[config.mk]
export PLATFORM = asap7
export DESIGN_NAME = patp_control_unit
export DESIGN_NICKNAME = d
export VERILOG_FILES = /design/src/rtl/patp_pkg.sv /design/src/rtl/patp_control_unit.sv
export SDC_FILE = /design/constraint.sdc
export NUM_CORES = 1
export LEC_CHECK = 0
export BUFFER_PORTS_ARGS = -buffer_cell BUFx4_ASAP7_75t_R
export CAP_MARGIN = 40
export CORE_AREA = 1.5 1.5 5.6 5.8
export CORNER = BC
export DETAILED_ROUTE_END_ITERATION = 7
export DIE_AREA = 0 0 7.1 7.3
export PLACE_DENSITY = 0.78
export SYNTH_ARGS = -nofsm -noshare
export SYNTH_HDL_FRONTEND = slang
export SYNTH_SLANG_ARGS = --single-unit
[constraint.sdc]
# times in ps, capacitances in fF
create_clock -name clk -period 140 [get_ports clk]
set_input_delay 0 -clock clk [delete_from_list [all_inputs] [get_ports clk]]
set_output_delay 0 -clock clk [all_outputs]
set_load 5 [all_outputs]
[src/rtl/patp_pkg.sv]
// Shared encodings for the PATP core: opcodes, ALU operations, control-unit
// states, the control-strobe bundle and field widths.
package patp_pkg;

  localparam int unsigned OPCODE_W  = 3;
  localparam int unsigned OPERAND_W = 5;
  localparam int unsigned ALU_OP_W  = 2;

  localparam logic [OPCODE_W-1:0] OP_LDA = 3'b000;
  localparam logic [OPCODE_W-1:0] OP_STA = 3'b001;
  localparam logic [OPCODE_W-1:0] OP_ADD = 3'b010;
  localparam logic [OPCODE_W-1:0] OP_SUB = 3'b011;
  localparam logic [OPCODE_W-1:0] OP_JMP = 3'b100;
  localparam logic [OPCODE_W-1:0] OP_JZ  = 3'b101;
  localparam logic [OPCODE_W-1:0] OP_CLR = 3'b110;
  localparam logic [OPCODE_W-1:0] OP_HLT = 3'b111;

  localparam logic [ALU_OP_W-1:0] ALU_PASS = 2'b00;
  localparam logic [ALU_OP_W-1:0] ALU_ADD  = 2'b01;
  localparam logic [ALU_OP_W-1:0] ALU_SUB  = 2'b10;
  localparam logic [ALU_OP_W-1:0] ALU_CLR  = 2'b11;

  typedef enum logic [2:0] {
    ST_F0   = 3'd0,
    ST_F1   = 3'd1,
    ST_DEC  = 3'd2,
    ST_EX0  = 3'd3,
    ST_EX1  = 3'd4,
    ST_HALT = 3'd5
  } cu_state_e;

  // Per-cycle control strobes driven towards the IR and datapath.
  typedef struct packed {
    logic                clk_ir;
    logic                pc_inc;
    logic                pc_load;
    logic                mar_load;
    logic                mar_sel;
    logic                mem_rd;
    logic                mem_wr;
    logic                acc_load;
    logic [ALU_OP_W-1:0] alu_op;
    logic                fetch;
    logic                halted;
  } cu_ctrl_t;

  // Instructions that address memory through the IR operand.
  function automatic logic is_mem_op(input logic [OPCODE_W-1:0] op);
    return (op == OP_LDA) || (op == OP_STA) || (op == OP_ADD) || (op == OP_SUB);
  endfunction

endpackage

[src/rtl/patp_control_unit.sv]
// PATP control sequencer: fixed fetch/decode/execute FSM producing the
// instruction-register load strobe and datapath control strobes.
//
// Ports:
//   clk       core clock, rising edge
//   rst       synchronous active-high reset
//   opcode    opcode field from the instruction register (used in DEC)
//   acc_zero  accumulator-is-zero flag (sampled in DEC only)
//   clk_ir    IR load enable
//   pc_inc / pc_load           PC increment / load from operand
//   mar_load / mar_sel         MAR load, source (0 PC, 1 operand)
//   mem_rd / mem_wr            memory read / write strobes
//   acc_load / alu_op          ACC load, ALU operation
//   fetch     first fetch cycle marker
//   halted    core stopped
//
// Build option: define PATP_CU_HALT_EN to make opcode 111 enter a HALT state
// that only reset leaves; otherwise 111 decodes as a 3-cycle NOP.
module patp_control_unit
  import patp_pkg::*;
(
  input  logic                clk,
  input  logic                rst,
  input  logic [OPCODE_W-1:0] opcode,
  input  logic                acc_zero,
  output logic                clk_ir,
  output logic                pc_inc,
  output logic                pc_load,
  output logic                mar_load,
  output logic                mar_sel,
  output logic                mem_rd,
  output logic                mem_wr,
  output logic                acc_load,
  output logic [ALU_OP_W-1:0] alu_op,
  output logic                fetch,
  output logic                halted
);

  cu_state_e           state_q, state_d;
  logic [OPCODE_W-1:0] op_q, op_d;
  cu_ctrl_t            ctrl_c;
  cu_ctrl_t            out_c;

  // State and latched-opcode registers.
  always_ff @(posedge clk) begin
    if (rst) begin
      state_q <= ST_F0;
      op_q    <= OP_LDA;
    end else begin
      state_q <= state_d;
      op_q    <= op_d;
    end
  end

  // Next-state and Moore output decode.
  always_comb begin
    state_d = state_q;
    op_d    = op_q;
    ctrl_c  = '0;
    case (state_q)
      ST_F0: begin
        ctrl_c.mar_load = 1'b1;
        ctrl_c.fetch    = 1'b1;
        state_d         = ST_F1;
      end
      ST_F1: begin
        ctrl_c.mem_rd = 1'b1;
        ctrl_c.clk_ir = 1'b1;
        ctrl_c.pc_inc = 1'b1;
        state_d       = ST_DEC;
      end
      ST_DEC: begin
        // The IR has just been loaded; opcode is valid this cycle only.
        op_d    = opcode;
        state_d = ST_F0;
        if (is_mem_op(opcode)) begin
          ctrl_c.mar_sel  = 1'b1;
          ctrl_c.mar_load = 1'b1;
          state_d         = ST_EX0;
        end else begin
          case (opcode)
            OP_JMP: ctrl_c.pc_load = 1'b1;
            OP_JZ:  ctrl_c.pc_load = acc_zero;
            OP_CLR: begin
              ctrl_c.alu_op   = ALU_CLR;
              ctrl_c.acc_load = 1'b1;
            end
            OP_HLT: begin
`ifdef PATP_CU_HALT_EN
              state_d = ST_HALT;
`else
              state_d = ST_F0;
`endif
            end
            default: state_d = ST_F0;
          endcase
        end
      end
      ST_EX0: begin
        state_d = ST_F0;
        if (op_q == OP_STA) begin
          ctrl_c.mem_wr = 1'b1;
        end else if (is_mem_op(op_q)) begin
          ctrl_c.mem_rd = 1'b1;
          state_d       = ST_EX1;
        end
      end
      ST_EX1: begin
        state_d = ST_F0;
        case (op_q)
          OP_LDA: begin
            ctrl_c.acc_load = 1'b1;
            ctrl_c.alu_op   = ALU_PASS;
          end
          OP_ADD: begin
            ctrl_c.acc_load = 1'b1;
            ctrl_c.alu_op   = ALU_ADD;
          end
          OP_SUB: begin
            ctrl_c.acc_load = 1'b1;
            ctrl_c.alu_op   = ALU_SUB;
          end
          default: ctrl_c = '0;
        endcase
      end
`ifdef PATP_CU_HALT_EN
      ST_HALT: begin
        ctrl_c.halted = 1'b1;
        state_d       = ST_HALT;
      end
`endif
      default: state_d = ST_F0;
    endcase
  end

  // While reset is held no strobe may fire; only the F0 fetch marker remains.
  always_comb begin
    out_c = ctrl_c;
    if (rst) begin
      out_c       = '0;
      out_c.fetch = ctrl_c.fetch;
    end
  end

  assign clk_ir   = out_c.clk_ir;
  assign pc_inc   = out_c.pc_inc;
  assign pc_load  = out_c.pc_load;
  assign mar_load = out_c.mar_load;
  assign mar_sel  = out_c.mar_sel;
  assign mem_rd   = out_c.mem_rd;
  assign mem_wr   = out_c.mem_wr;
  assign acc_load = out_c.acc_load;
  assign alu_op   = out_c.alu_op;
  assign fetch    = out_c.fetch;
  assign halted   = out_c.halted;

endmodule

== Word-level counts from Yosys, hierarchy flattened ==
Index checks and enable logic that the tools add are counted.
Word-level totals
  bits in writable memories: 0
  register bits after elaboration: 6
  input bits: 6
  word-level logic and storage cells: 46
  latch bits: 0
  memory bits (read-only): 0
  memories kept: 0
Operators by class
  reduce and logical (&&, ||, !) cells: 9
  shifts and indexed selects: 0
  equal/unequal tests: 13
  bitwise logic cells: 0
  $lt $le $gt $ge: 0
  $mul: 0
  $add $sub $neg: 0
  div/mod/pow operators: 0
  muxes and demuxes: 22
Operators by type and width (count)
  $eq A3 B2 Y1 const B: 6
  $eq A3 B3 Y1 const B: 4
  $mux W12: 1
  $mux W3: 4
  $pmux W3 S4: 1
  $eq A3 B1 Y1 const B: 3
  $logic_not A3 Y1: 3
  $pmux W3 S3: 1
  $mux W1: 8
  $logic_or A1 B1 Y1: 6
  $mux W2: 3
  $pmux W1 S2: 3
  $pmux W3 S2: 1

== Longest topological paths before layout ==
Gate-level depths: netlist of the first run.
  depth after elaboration: 8
  depth in mapped cells: 5

== Least setup slack after synthesis of the first run ==
No wires, ideal clock.
  path type: register -> output
  start point: register state_q[2]
  end point: output port acc_load
  data arrival time: 154.4 ps
  buffers on the path: 1
  slack: -14.4 ps
  cell stages (with the launch flop): 6
  cells stage by stage: DFFHQNx1 INVx1 OR3x1 BUFx6f OR4x2 AOI21x1
Between the ends
  longest elaborated chain between the ends: 3
RTL lines
  from (decl): RTL line patp_control_unit.sv:39  | cu_state_e state_q, state_d;
  from (signal assigned): RTL line patp_control_unit.sv:50  | state_q <= state_d;
  $eq A3 B3 Y1 / $eq A3 B2 Y1 (equally long branches): RTL line patp_control_unit.sv:60  | case (state_q)
  $pmux W3 S2 *: RTL line patp_control_unit.sv:60
  $mux W12 *: RTL line patp_control_unit.sv:139  | if (rst) begin
  to (decl): RTL line patp_control_unit.sv:33  | output logic acc_load,
Mark *: on every way between the ends. The rest lies on a longest branch, timed or not.

== Final worst setup path of the first run ==
  start point: register state_q[0]
  end point: output port acc_load
Same word-level chain as after synthesis.

==> run metrics, run 1 <==
DR WL M3 74 µm; fillers 84; LEAKAGE 8.35 nW; row cnt 15; Pre-antenna DRT Iters 2; power share of the sequential group 0.297; worst-case reg-to-reg path depth 6; Placed Instances 106; port bufs 16; Slew Limit Fails 0; Layout Skew 1.72 ps; WP depth 5; die area around 52 µm²; largest net degree at the start of global routing 8; Setup CP Type register to primary output; Num CTS Buffers 3; NetSw between 0.00008 and 0.00009 W; top sig layer M5; syn avg cell area between 0.1 and 0.15 µm²; Min-Delay Path Class primary input to register; clock-pin slew on the worst setup and hold paths roughly 11 ps; Final min period 170 ps; die height 7.30 µm; outcome finished, violations left; instance area at placement 8.97 µm²; worst-skew pair later-pin latency approximately 27 ps; WL per Instance 1.28 µm; Yosys warning total 1; WL final 150 µm; count of state elements after synthesis 6; M4 wire len 15 µm; Final setup viols 11; VDD IR max 5.24 mV; sequential element share of the synthesized area 0.289; Max-Slew Margin vs Limit 0.899; starting DRC count in detailed routing 18; clock power share 0.236; root buffer cell BUFx2; GPL Wtd Cong 0.469; DR vias/cell 5.21; Die W just over 7 µm; Initial Util 0.369; finished layout cell area 10.9 µm²; Worst Path Arrival 170 ps; setup_tns -200 ps; Min Hold Slack a little under 0.8 ps; area grow syn2layout 80.5%; Cell Count, Final, Fillers Out 117; highest-delay cell along the critical path DFFHQNx2; TritonCTS clock tree built; GRT overflow 0; crit-path cells INVx2 -> OR3x2 -> OR4x2 -> AOI21x1 -> BUFx6f; Net Sw Frac 0.328; share of cells above drive strength 1 0.644; DP HPWL 116 µm; Max stage delay on crit path 43 ps; CP Launch Type register; RSZ-0062 raised after global routing true; CTS H-tree depth 1; crit end category primary output; Critical Path Fanout Max 5; Seq. cell area 1.78 µm²; hold path cells 2; worst-margin pin slew 32.4 ps; area occupied by multi-input gates 3.62 µm²; M2 WL around 50 µm; combinational fraction of design power 0.467; total vias in the final route about 600; first-pass GRT wire length 250 µm; P per Cell Area 24,800 nW/µm²; Worst EP required 140 ps; CTS Buffer Depth 2; Total GRT Usage 0.0382; delay-heaviest family, CP simple AND/OR/NAND/NOR gates; failing checks negative setup slack; Boundary Pins 18; fin crit share 1.21; Num Clock Sinks 6; mapped cell area 6.05 µm²; final net count between 90 and 100; vias in the first global route approximately 570; post-synthesis cell count 55; post-synth cell types 20; Final Hold Vio Count 0; diode count 0; Max Freq 5.88 GHz; P_int roughly 0.00018 W; Synth Net Count 61; Routed Antenna Nets 0; Core ar. 16.4 µm²; Residual DRC 0; maxcap violations 0; buffers and inverters on the worst path 2; Final Worst Setup Slack -30.0 ps
power groups by stage:
stage / Sequential, W / Combinational [W] / Clock [W]
2_1_floorplan: 0.0000845 / 0.0000638 / 0
3_3_place_gp: 0.0000823 / 0.0000968 / 0
3_5_place_dp: 0.0000824 / 0.0000972 / 0
4_1_cts: 0.0000806 / 0.000122 / 0.0000640
5_1_grt: 0.0000808 / 0.000131 / 0.0000670
6_report: 0.0000806 / 0.000127 / 0.0000639
final timing paths:
kind | startpoint | endpoint | slack (ps)
max | state_q[0] | acc_load | -30
min | opcode[1] | op_q[1] | 0.8
max reg2reg | state_q[0] | op_q[0] | -3
min reg2reg | op_q[2] | op_q[2] | 53
final cells by class:
class,instances,share of cell area
clock buffers,4,0.0267
inverters,12,0.0561
multi-input cells,31,0.331
flip-flops and latches,6,0.163
well taps,30,0.0801
tie cells,1,0.00401
repair buffers,33,0.339
synthesized netlist by cell type:
cell type | number | area (µm²)
INVx1 | 10 | 0.437
DFFHQNx1 | 6 | 1.75
NAND2x1 | 4 | 0.350
OA21x2 | 4 | 0.408
AOI21x1 | 3 | 0.350
BUFx2 | 3 | 0.219
OR3x1 | 3 | 0.262
OR5x1 | 3 | 0.350
AND2x2 | 2 | 0.175
AND3x1 | 2 | 0.175
AND5x1 | 2 | 0.233
BUFx6f | 2 | 0.292
INVx2 | 2 | 0.117
NOR2x1 | 2 | 0.175
OA211x2 | 2 | 0.233
AO21x1 | 1 | 0.0875
AOI211x1 | 1 | 0.175
OR4x1 | 1 | 0.102
OR4x2 | 1 | 0.117
TIELOx1 | 1 | 0.0437
routing by layer:
layer / GRT usage / vias up
M1: - / 247
M2: 0.0660 / 322
M3: 0.0832 / 32
M4: 0.0162 / 9
M5: 0.0204 / 0
M6: 0 / 0
M7: 0 / -
cell usage in the layout, fill, tap and decap left out, types with 2 or more instances in the layout:
cell and instances:
DFFHQNx2 2, INVx2 3, BUFx2 5, OA211x2 2
OA21x2 4, BUFx4 5, AOI21x1 3, OR3x1 2
OR5x1 3, DFFHQNx1 4, BUFx6f 13, BUFx3 14
INVx1 8, NAND2x1 4
metrics by stage:
stage / util / worst slack [ps] / total power (W)
after floorplan: - / -6.66 / 0.000148
after global placement: 0.547 / -3.52 / 0.000179
after detailed placement: 0.547 / -4.46 / 0.000180
after CTS: 0.657 / -33.4 / 0.000267
after global routing: 0.666 / -33.0 / 0.000279
final: 0.666 / -30.0 / 0.000271
worst register-to-register path, delay by kind of cell, from the launching register on:
kind                   cells  stage delay, ps
flip-flops                 1              43
AO/OA/AOI/OAI              1              19
buffers and inverters      3              38
AND/OR/NAND/NOR            2              34
kinds of logic after synthesis:
family / share of synthesized area
AOI/OAI and AO/OA: 0.207
buffers and inverters: 0.176
DFF: 0.289
other: 0.00723
and+or+nand+nor: 0.320
sequential cells by signal (all words and copies together) (netlist names):
name     count
op_q         3
state_q      3
what timing repair did:
item	in CTS	in global routing
hold buffers	1	0
setup endpoints to repair	10	12
setup buffers	6	0
resized for setup	29	3
endpoints found under the hold margin	1	0
pin swaps	6	4
Power figures use the tool's default switching activity.
==> inputs of run 2 (changes only) <==
CTS_CLUSTER_DIAMETER = 25   (was unset)
clock period = 152 ps   (was 140 ps; I/O delays follow)
==> run 2 against run 1 <==
  * The flow still finishes with violations (negative setup slack)
  * Total power decreased by 15%
  * Largest cell class is now multi-input combinational cells
  * Global-route usage decreased by 0.27 points
  * Sequential share of layout area increased by 1.4 points
  * Clock skew increased by 0.69 ps
  * Worst hold slack improved by 0.32 ps
  * Sequential cell count unchanged
  * Critical path type unchanged
  * Non-clock buffer count decreased by 6
  * Critical endpoint is now alu_op[0]
  * Via count decreased by 5.4%
  * Highest routed layer unchanged
  * Final area decreased by 8.1%
==> run metrics, run 2 (same netlist as run 1, synthesis figures left out) <==
DR WL M3 69 µm (was 74 µm); LEAKAGE 6.95 nW (was 8.35 nW); setup_tns -78.7 ps (was -200 ps); largest net degree at the start of global routing 8 (unchanged); starting DRC count in detailed routing 3 (was 18); Critical Path Fanout Max 4 (was 5); Placed Instances 100 (was 106); Final Power 0.000231 W (was 0.000271 W); first-pass GRT wire length 231 µm (was 250 µm); fillers 84 (unchanged); Min-Delay Path Class primary input to register (unchanged); VDD IR max 5.49 mV (was 5.24 mV); largest registers op_q: 3 flops, state_q: 3 flops (unchanged); Max stage delay on crit path 43 ps (about the same); GRT overflow 0 (unchanged); worst-skew pair later-pin latency 28 ps (was 27 ps); Die W 7.10 µm (unchanged); DR vias/cell 5.20 (was 5.21); failing checks negative setup slack (unchanged); CTS H-tree depth 1 (unchanged); crit end category primary output (unchanged); WL per Instance 1.32 µm (was 1.28 µm); WL final 147 µm (was 150 µm); commonest non-fill, non-tap cells in the layout INVx1, BUFx3, BUFx4, BUFx6f, BUFx2 (was BUFx3, BUFx6f, INVx1); Max Freq between 5 and 6 GHz; final net count 88 (was 94); Net Sw Frac 0.339 (was 0.328); Residual DRC 0 (unchanged); Num CTS Buffers 3 (unchanged); RSZ-0062 raised after global routing true (unchanged); worst-margin pin slew 36.0 ps (was 32.4 ps); area grow syn2layout 65.8% (was 80.5%); CTS Buffer Depth 2 (unchanged); Initial Util 0.369 (unchanged); Seq. cell area 1.78 µm² (unchanged); area occupied by multi-input gates 3.54 µm² (was 3.62 µm²); Reg2Reg Setup Slack 1 ps (was -3 ps); Final Hold Vio Count 0 (unchanged); P_int 0.000153 W (was 0.000182 W); Layout Skew 2.42 ps (was 1.72 ps); Pre-antenna DRT Iters 2 (unchanged); Routed Antenna Nets 0 (unchanged); Setup CP Type register to primary output (unchanged); NetSw 0.0000785 W (was 0.0000889 W); buffers and inverters on the worst path 2 (unchanged); diode count 0 (unchanged); outcome finished, violations left (unchanged); total vias in the final route 577 (was 610); Num Clock Sinks 6 (unchanged); CP Launch Type register (unchanged); row cnt 15 (unchanged); root buffer cell BUFx2 (unchanged); Slew Limit Fails 0 (unchanged); clock power share 0.256 (was 0.236); crit-path cells INVx2 -> OR3x1 -> OR4x2 -> AOI21x1 -> BUFx6f (was INVx2 -> OR3x2 -> OR4x2 -> AOI21x1 -> BUFx6f); DP HPWL 109 µm (was 116 µm); Worst EP required 152 ps (was 140 ps); M2 WL 57 µm (was 50 µm); Max-Slew Margin vs Limit 0.887 (was 0.899); die area 51.8 µm² (unchanged); worst slack, placed 4.39 ps (was -4.46 ps); Final min period roughly 170 ps; vias in the first global route 543 (was 568); die height 7.30 µm (unchanged); Total GRT Usage 0.0355 (was 0.0382); Worst Path Arrival 171 ps (was 170 ps); Boundary Pins 18 (unchanged); share of cells above drive strength 1 0.593 (was 0.644); clock-pin slew on the worst setup and hold paths 12 ps (was 11 ps); P per Cell Area 23,100 nW/µm² (was 24,800 nW/µm²); Final setup viols 5 (was 11); Core ar. 16.4 µm² (unchanged); highest-delay cell along the critical path DFFHQNx2 (unchanged); TritonCTS clock tree built (unchanged); Final Worst Setup Slack -19.4 ps (was -30.0 ps); maxcap violations 0 (unchanged); power share of the sequential group 0.326 (was 0.297); port bufs 16 (unchanged); M4 wire len 13 µm (was 15 µm); Cell Count, Final, Fillers Out 111 (was 117); delay-heaviest family, CP simple AND/OR/NAND/NOR gates (unchanged); fin crit share 1.13; most common cell after layout, fill and taps aside INVx1 (was BUFx3); GPL Wtd Cong 0.457 (was 0.469); combinational fraction of design power 0.418 (was 0.467)
-- run 2: changes by cell type in the layout (fill, tap and decap cells not counted), moves of 2 or more --
cell	change
BUFx3	-6
BUFx4	+2
BUFx6f	-6
BUFx4f	+3
-- run 2: power groups by stage --
stage	clock network, W	logic (W)	registers [W]
final	0.0000591	0.0000967	0.0000755
after global routing	0.0000613	0.000100	0.0000757
after CTS	0.0000592	0.0000917	0.0000754
after detailed placement	0	0.0000800	0.0000766
after global placement	0	0.0000795	0.0000766
after floorplan	0	0.0000587	0.0000778
-- run 2: worst reg2reg max path, stage by stage (launching register included) --
cell and delay, ps:
DFFHQNx2 43, INVx2 7, OR3x1 28, BUFx3 19
BUFx4f 15, NAND2x1 7, OA211x2 21
-- run 2: routing by layer --
layer	GRT usage	part of all wire
M7	0	0
M5	0.0187	0.041
M3	0.0681	0.47
M2	0.0695	0.39
M4	0.0178	0.088
M6	0	0
-- run 2: final cells by class --
| cell class | instances | area share |
|---|---|---|
| Tie cell | 1 | 0.00436 |
| Clock buffer | 4 | 0.0291 |
| Tap cell | 30 | 0.0872 |
| Sequential cell | 6 | 0.177 |
| Multi-Input combinational cell | 31 | 0.353 |
| Inverter | 12 | 0.0567 |
| Timing Repair Buffer | 27 | 0.292 |
-- run 2: final timing paths --
| check | cells after the start | from | endpoint |
|---|---|---|---|
| hold / removal | 2 | opcode[1] | op_q[1] |
| hold reg to reg | 2 | op_q[2] | op_q[2] |
| setup reg to reg | 6 | state_q[0] | op_q[1] |
| setup / recovery | 5 | state_q[0] | alu_op[0] |
-- run 2: repair_timing --
item	CTS	global route
hold endpoints to repair	1	0
pin swaps	6	1
setup endpoints to repair	6	11
setup buffers	3	3
resized for setup	15	6
hold buffers	2	0
-- run 2: through the flow --
| stage | area (µm²) | utilization | hold WS (ps) |
|---|---|---|---|
| 2_1_floorplan | 6.08 | - | 7.39 |
| 3_3_place_gp | 8.43 | 0.514 | 17.7 |
| 3_5_place_dp | 8.43 | 0.514 | 17.8 |
| 4_1_cts | 9.74 | 0.594 | 0.899 |
| 5_1_grt | 10.0 | 0.612 | 0.233 |
| 6_report | 10.0 | 0.612 | 1.09 |
==> inputs of run 3 (changes only) <==
PLACE_DENSITY = 0.75   (was 0.78)
clock period = 180 ps   (was 152 ps; I/O delays follow)
==> run 3 against run 2 <==
  * The run now ends clean
  * Critical path depth unchanged
  * Global-route usage down 0.11 points
  * Final area down 13%
  * Sequential power down 17%
  * Sequential cell count unchanged
  * Largest power group unchanged
  * Register-to-register slack better by 45 ps
==> run metrics, run 3 (same netlist as run 1, synthesis figures left out) <==
Final setup viols 0 (was 5); Layout Skew 0.922 ps (was 2.42 ps); area grow syn2layout 43.6% (was 65.8%); outcome complete, no violations (was finished, violations left); share of cells above drive strength 1 0.473 (was 0.593); Worst EP required 180 ps (was 152 ps); Total GRT Usage 0.0344 (was 0.0355); grt peak-use layer M2 (unchanged); root buffer cell BUFx2 (unchanged); GPL Wtd Cong 0.468 (was 0.457); Slew Limit Fails 0 (unchanged); largest registers op_q: 3 flops, state_q: 3 flops (unchanged); first-pass GRT wire length 220 µm (was 231 µm); Critical Path Fanout Max 4 (unchanged); area occupied by multi-input gates 3.19 µm² (was 3.54 µm²); Core ar. 16.4 µm² (unchanged); DP HPWL 110 µm (was 109 µm); GRT overflow 0 (unchanged); Final Power 0.000170 W (was 0.000231 W); diode count 0 (unchanged); maxcap violations 0 (unchanged); fillers 92 (was 84); Min-Delay Path Class primary input to register (unchanged); port bufs 16 (unchanged); Final min period 174 ps; setup_tns 0 ps (was -78.7 ps); M2 Use GR 0.0638 (was 0.0695); Num Clock Sinks 6 (unchanged); RSZ-0062 raised after global routing false (was true); worst-margin pin slew 33.0 ps (was 36.0 ps); Setup CP Type register to primary output (unchanged); clock-pin slew on the worst setup and hold paths 9 ps (was 12 ps); largest net degree at the start of global routing 8 (unchanged); CP Launch Type register (unchanged); crit-path cells INVx2 -> OR3x1 -> OR4x2 -> AOI21x1 -> BUFx4 (was INVx2 -> OR3x1 -> OR4x2 -> AOI21x1 -> BUFx6f); fin crit share 0.968; Max Freq between 5 and 6 GHz; WL final 123 µm (was 147 µm); final net count 82 (was 88); Max stage delay on crit path 40 ps (was 43 ps); commonest non-fill, non-tap cells in the layout BUFx4, INVx1, DFFHQNx1 (was INVx1, BUFx3, BUFx4, BUFx6f, BUFx2); Routed Antenna Nets 0 (unchanged); starting DRC count in detailed routing 8 (was 3); vias in the first global route 541 (was 543); worst-skew pair later-pin latency 26 ps (was 28 ps); GRT M3 Usage 0.0637 (was 0.0681); Pre-antenna DRT Iters 2 (unchanged); row cnt 15 (unchanged); most common cell after layout, fill and taps aside BUFx4 (was INVx1); Die W 7.10 µm (unchanged); CTS Buffer Depth 2 (unchanged); die height 7.30 µm (unchanged); Seq. cell area 1.75 µm² (was 1.78 µm²); Residual DRC 0 (unchanged); Initial Util 0.369 (unchanged); WL per Instance 1.18 µm (was 1.32 µm); Final Hold Vio Count 0 (unchanged); P per Cell Area 19,500 nW/µm² (was 23,100 nW/µm²); Num CTS Buffers 3 (unchanged); VDD IR max 3.58 mV (was 5.49 mV); M4 Use GR 0.0154 (was 0.0178); Boundary Pins 18 (unchanged); TritonCTS clock tree built (unchanged); crit end category primary output (unchanged); DR vias/cell 5.08 (was 5.20); CTS H-tree depth 1 (unchanged); Max-Slew Margin vs Limit 0.897 (was 0.887); Worst Path Arrival 174 ps (was 171 ps); highest-delay cell along the critical path DFFHQNx1 (was DFFHQNx2); total vias in the final route 528 (was 577); LEAKAGE 5.31 nW (was 6.95 nW); die area 51.8 µm² (unchanged)
-- run 3: changes by cell type in the layout (fill, tap and decap cells not counted), sizes merged --
cell,delta
BUF,-7
-- run 3: path summary, 6_finish.rpt --
kind	start	to	slack [ps]	depth (start not counted)
worst max-delay path	state_q[0]	alu_op[1]	6	5
worst min-delay path	opcode[2]	op_q[2]	0.6	3
worst max register to register	state_q[0]	op_q[0]	46	5
worst min register to register	op_q[2]	op_q[2]	44	1
-- run 3: layout make-up --
cell class              count  area share
multi-input cells          31       0.367
repair buffers             21       0.237
flip-flops and latches      6       0.201
well taps                  30       0.101
inverters                  12      0.0638
clock buffers               3      0.0252
tie cells                   1     0.00503
-- run 3: worst max-delay path: cells and delay by family, from the launching register on --
family	cells	cell delay, ps
AO/OA/AOI/OAI	1	9
AND/OR/NAND/NOR	2	66
buffers and inverters	2	31
flip-flops	1	40
-- run 3: per-layer routing --
layer	wire length, µm	share of wire
M2	46	0.37
M3	56	0.46
M4	12	0.098
M5	8	0.065
M6	0	0
M7	0	0
-- run 3: repair_timing --
action,CTS,global route
hold endpoints to repair,1,0
setup buffers,0,0
hold buffers,1,0
resized for setup,0,0
-- run 3: stage by stage --
step / worst slack (ps) / instances / area, µm² / utilization / hold slack, ps
finish: 5.68 / 104 / 8.69 / 0.530 / 0.650
detailed placement: 35.1 / 100 / 8.40 / 0.512 / 17.5
CTS: 6.10 / 104 / 8.69 / 0.530 / 0.582
global placement: 36.2 / 100 / 8.40 / 0.512 / 17.6
global route: 1.29 / 104 / 8.69 / 0.530 / 0.332
floorplan: 25.6 / 55 / 6.05 / - / 7.39
-- run 3: where the power goes --
| part | internal, W | leakage (nW) | switching (W) | total, W |
|---|---|---|---|---|
| registers | 0.0000586 | 0.976 | 0.00000441 | 0.0000630 |
| logic | 0.0000319 | 4.21 | 0.0000358 | 0.0000677 |
| clock network | 0.0000221 | 0.130 | 0.0000168 | 0.0000389 |
| total | 0.000113 | 5.31 | 0.0000571 | 0.000170 |
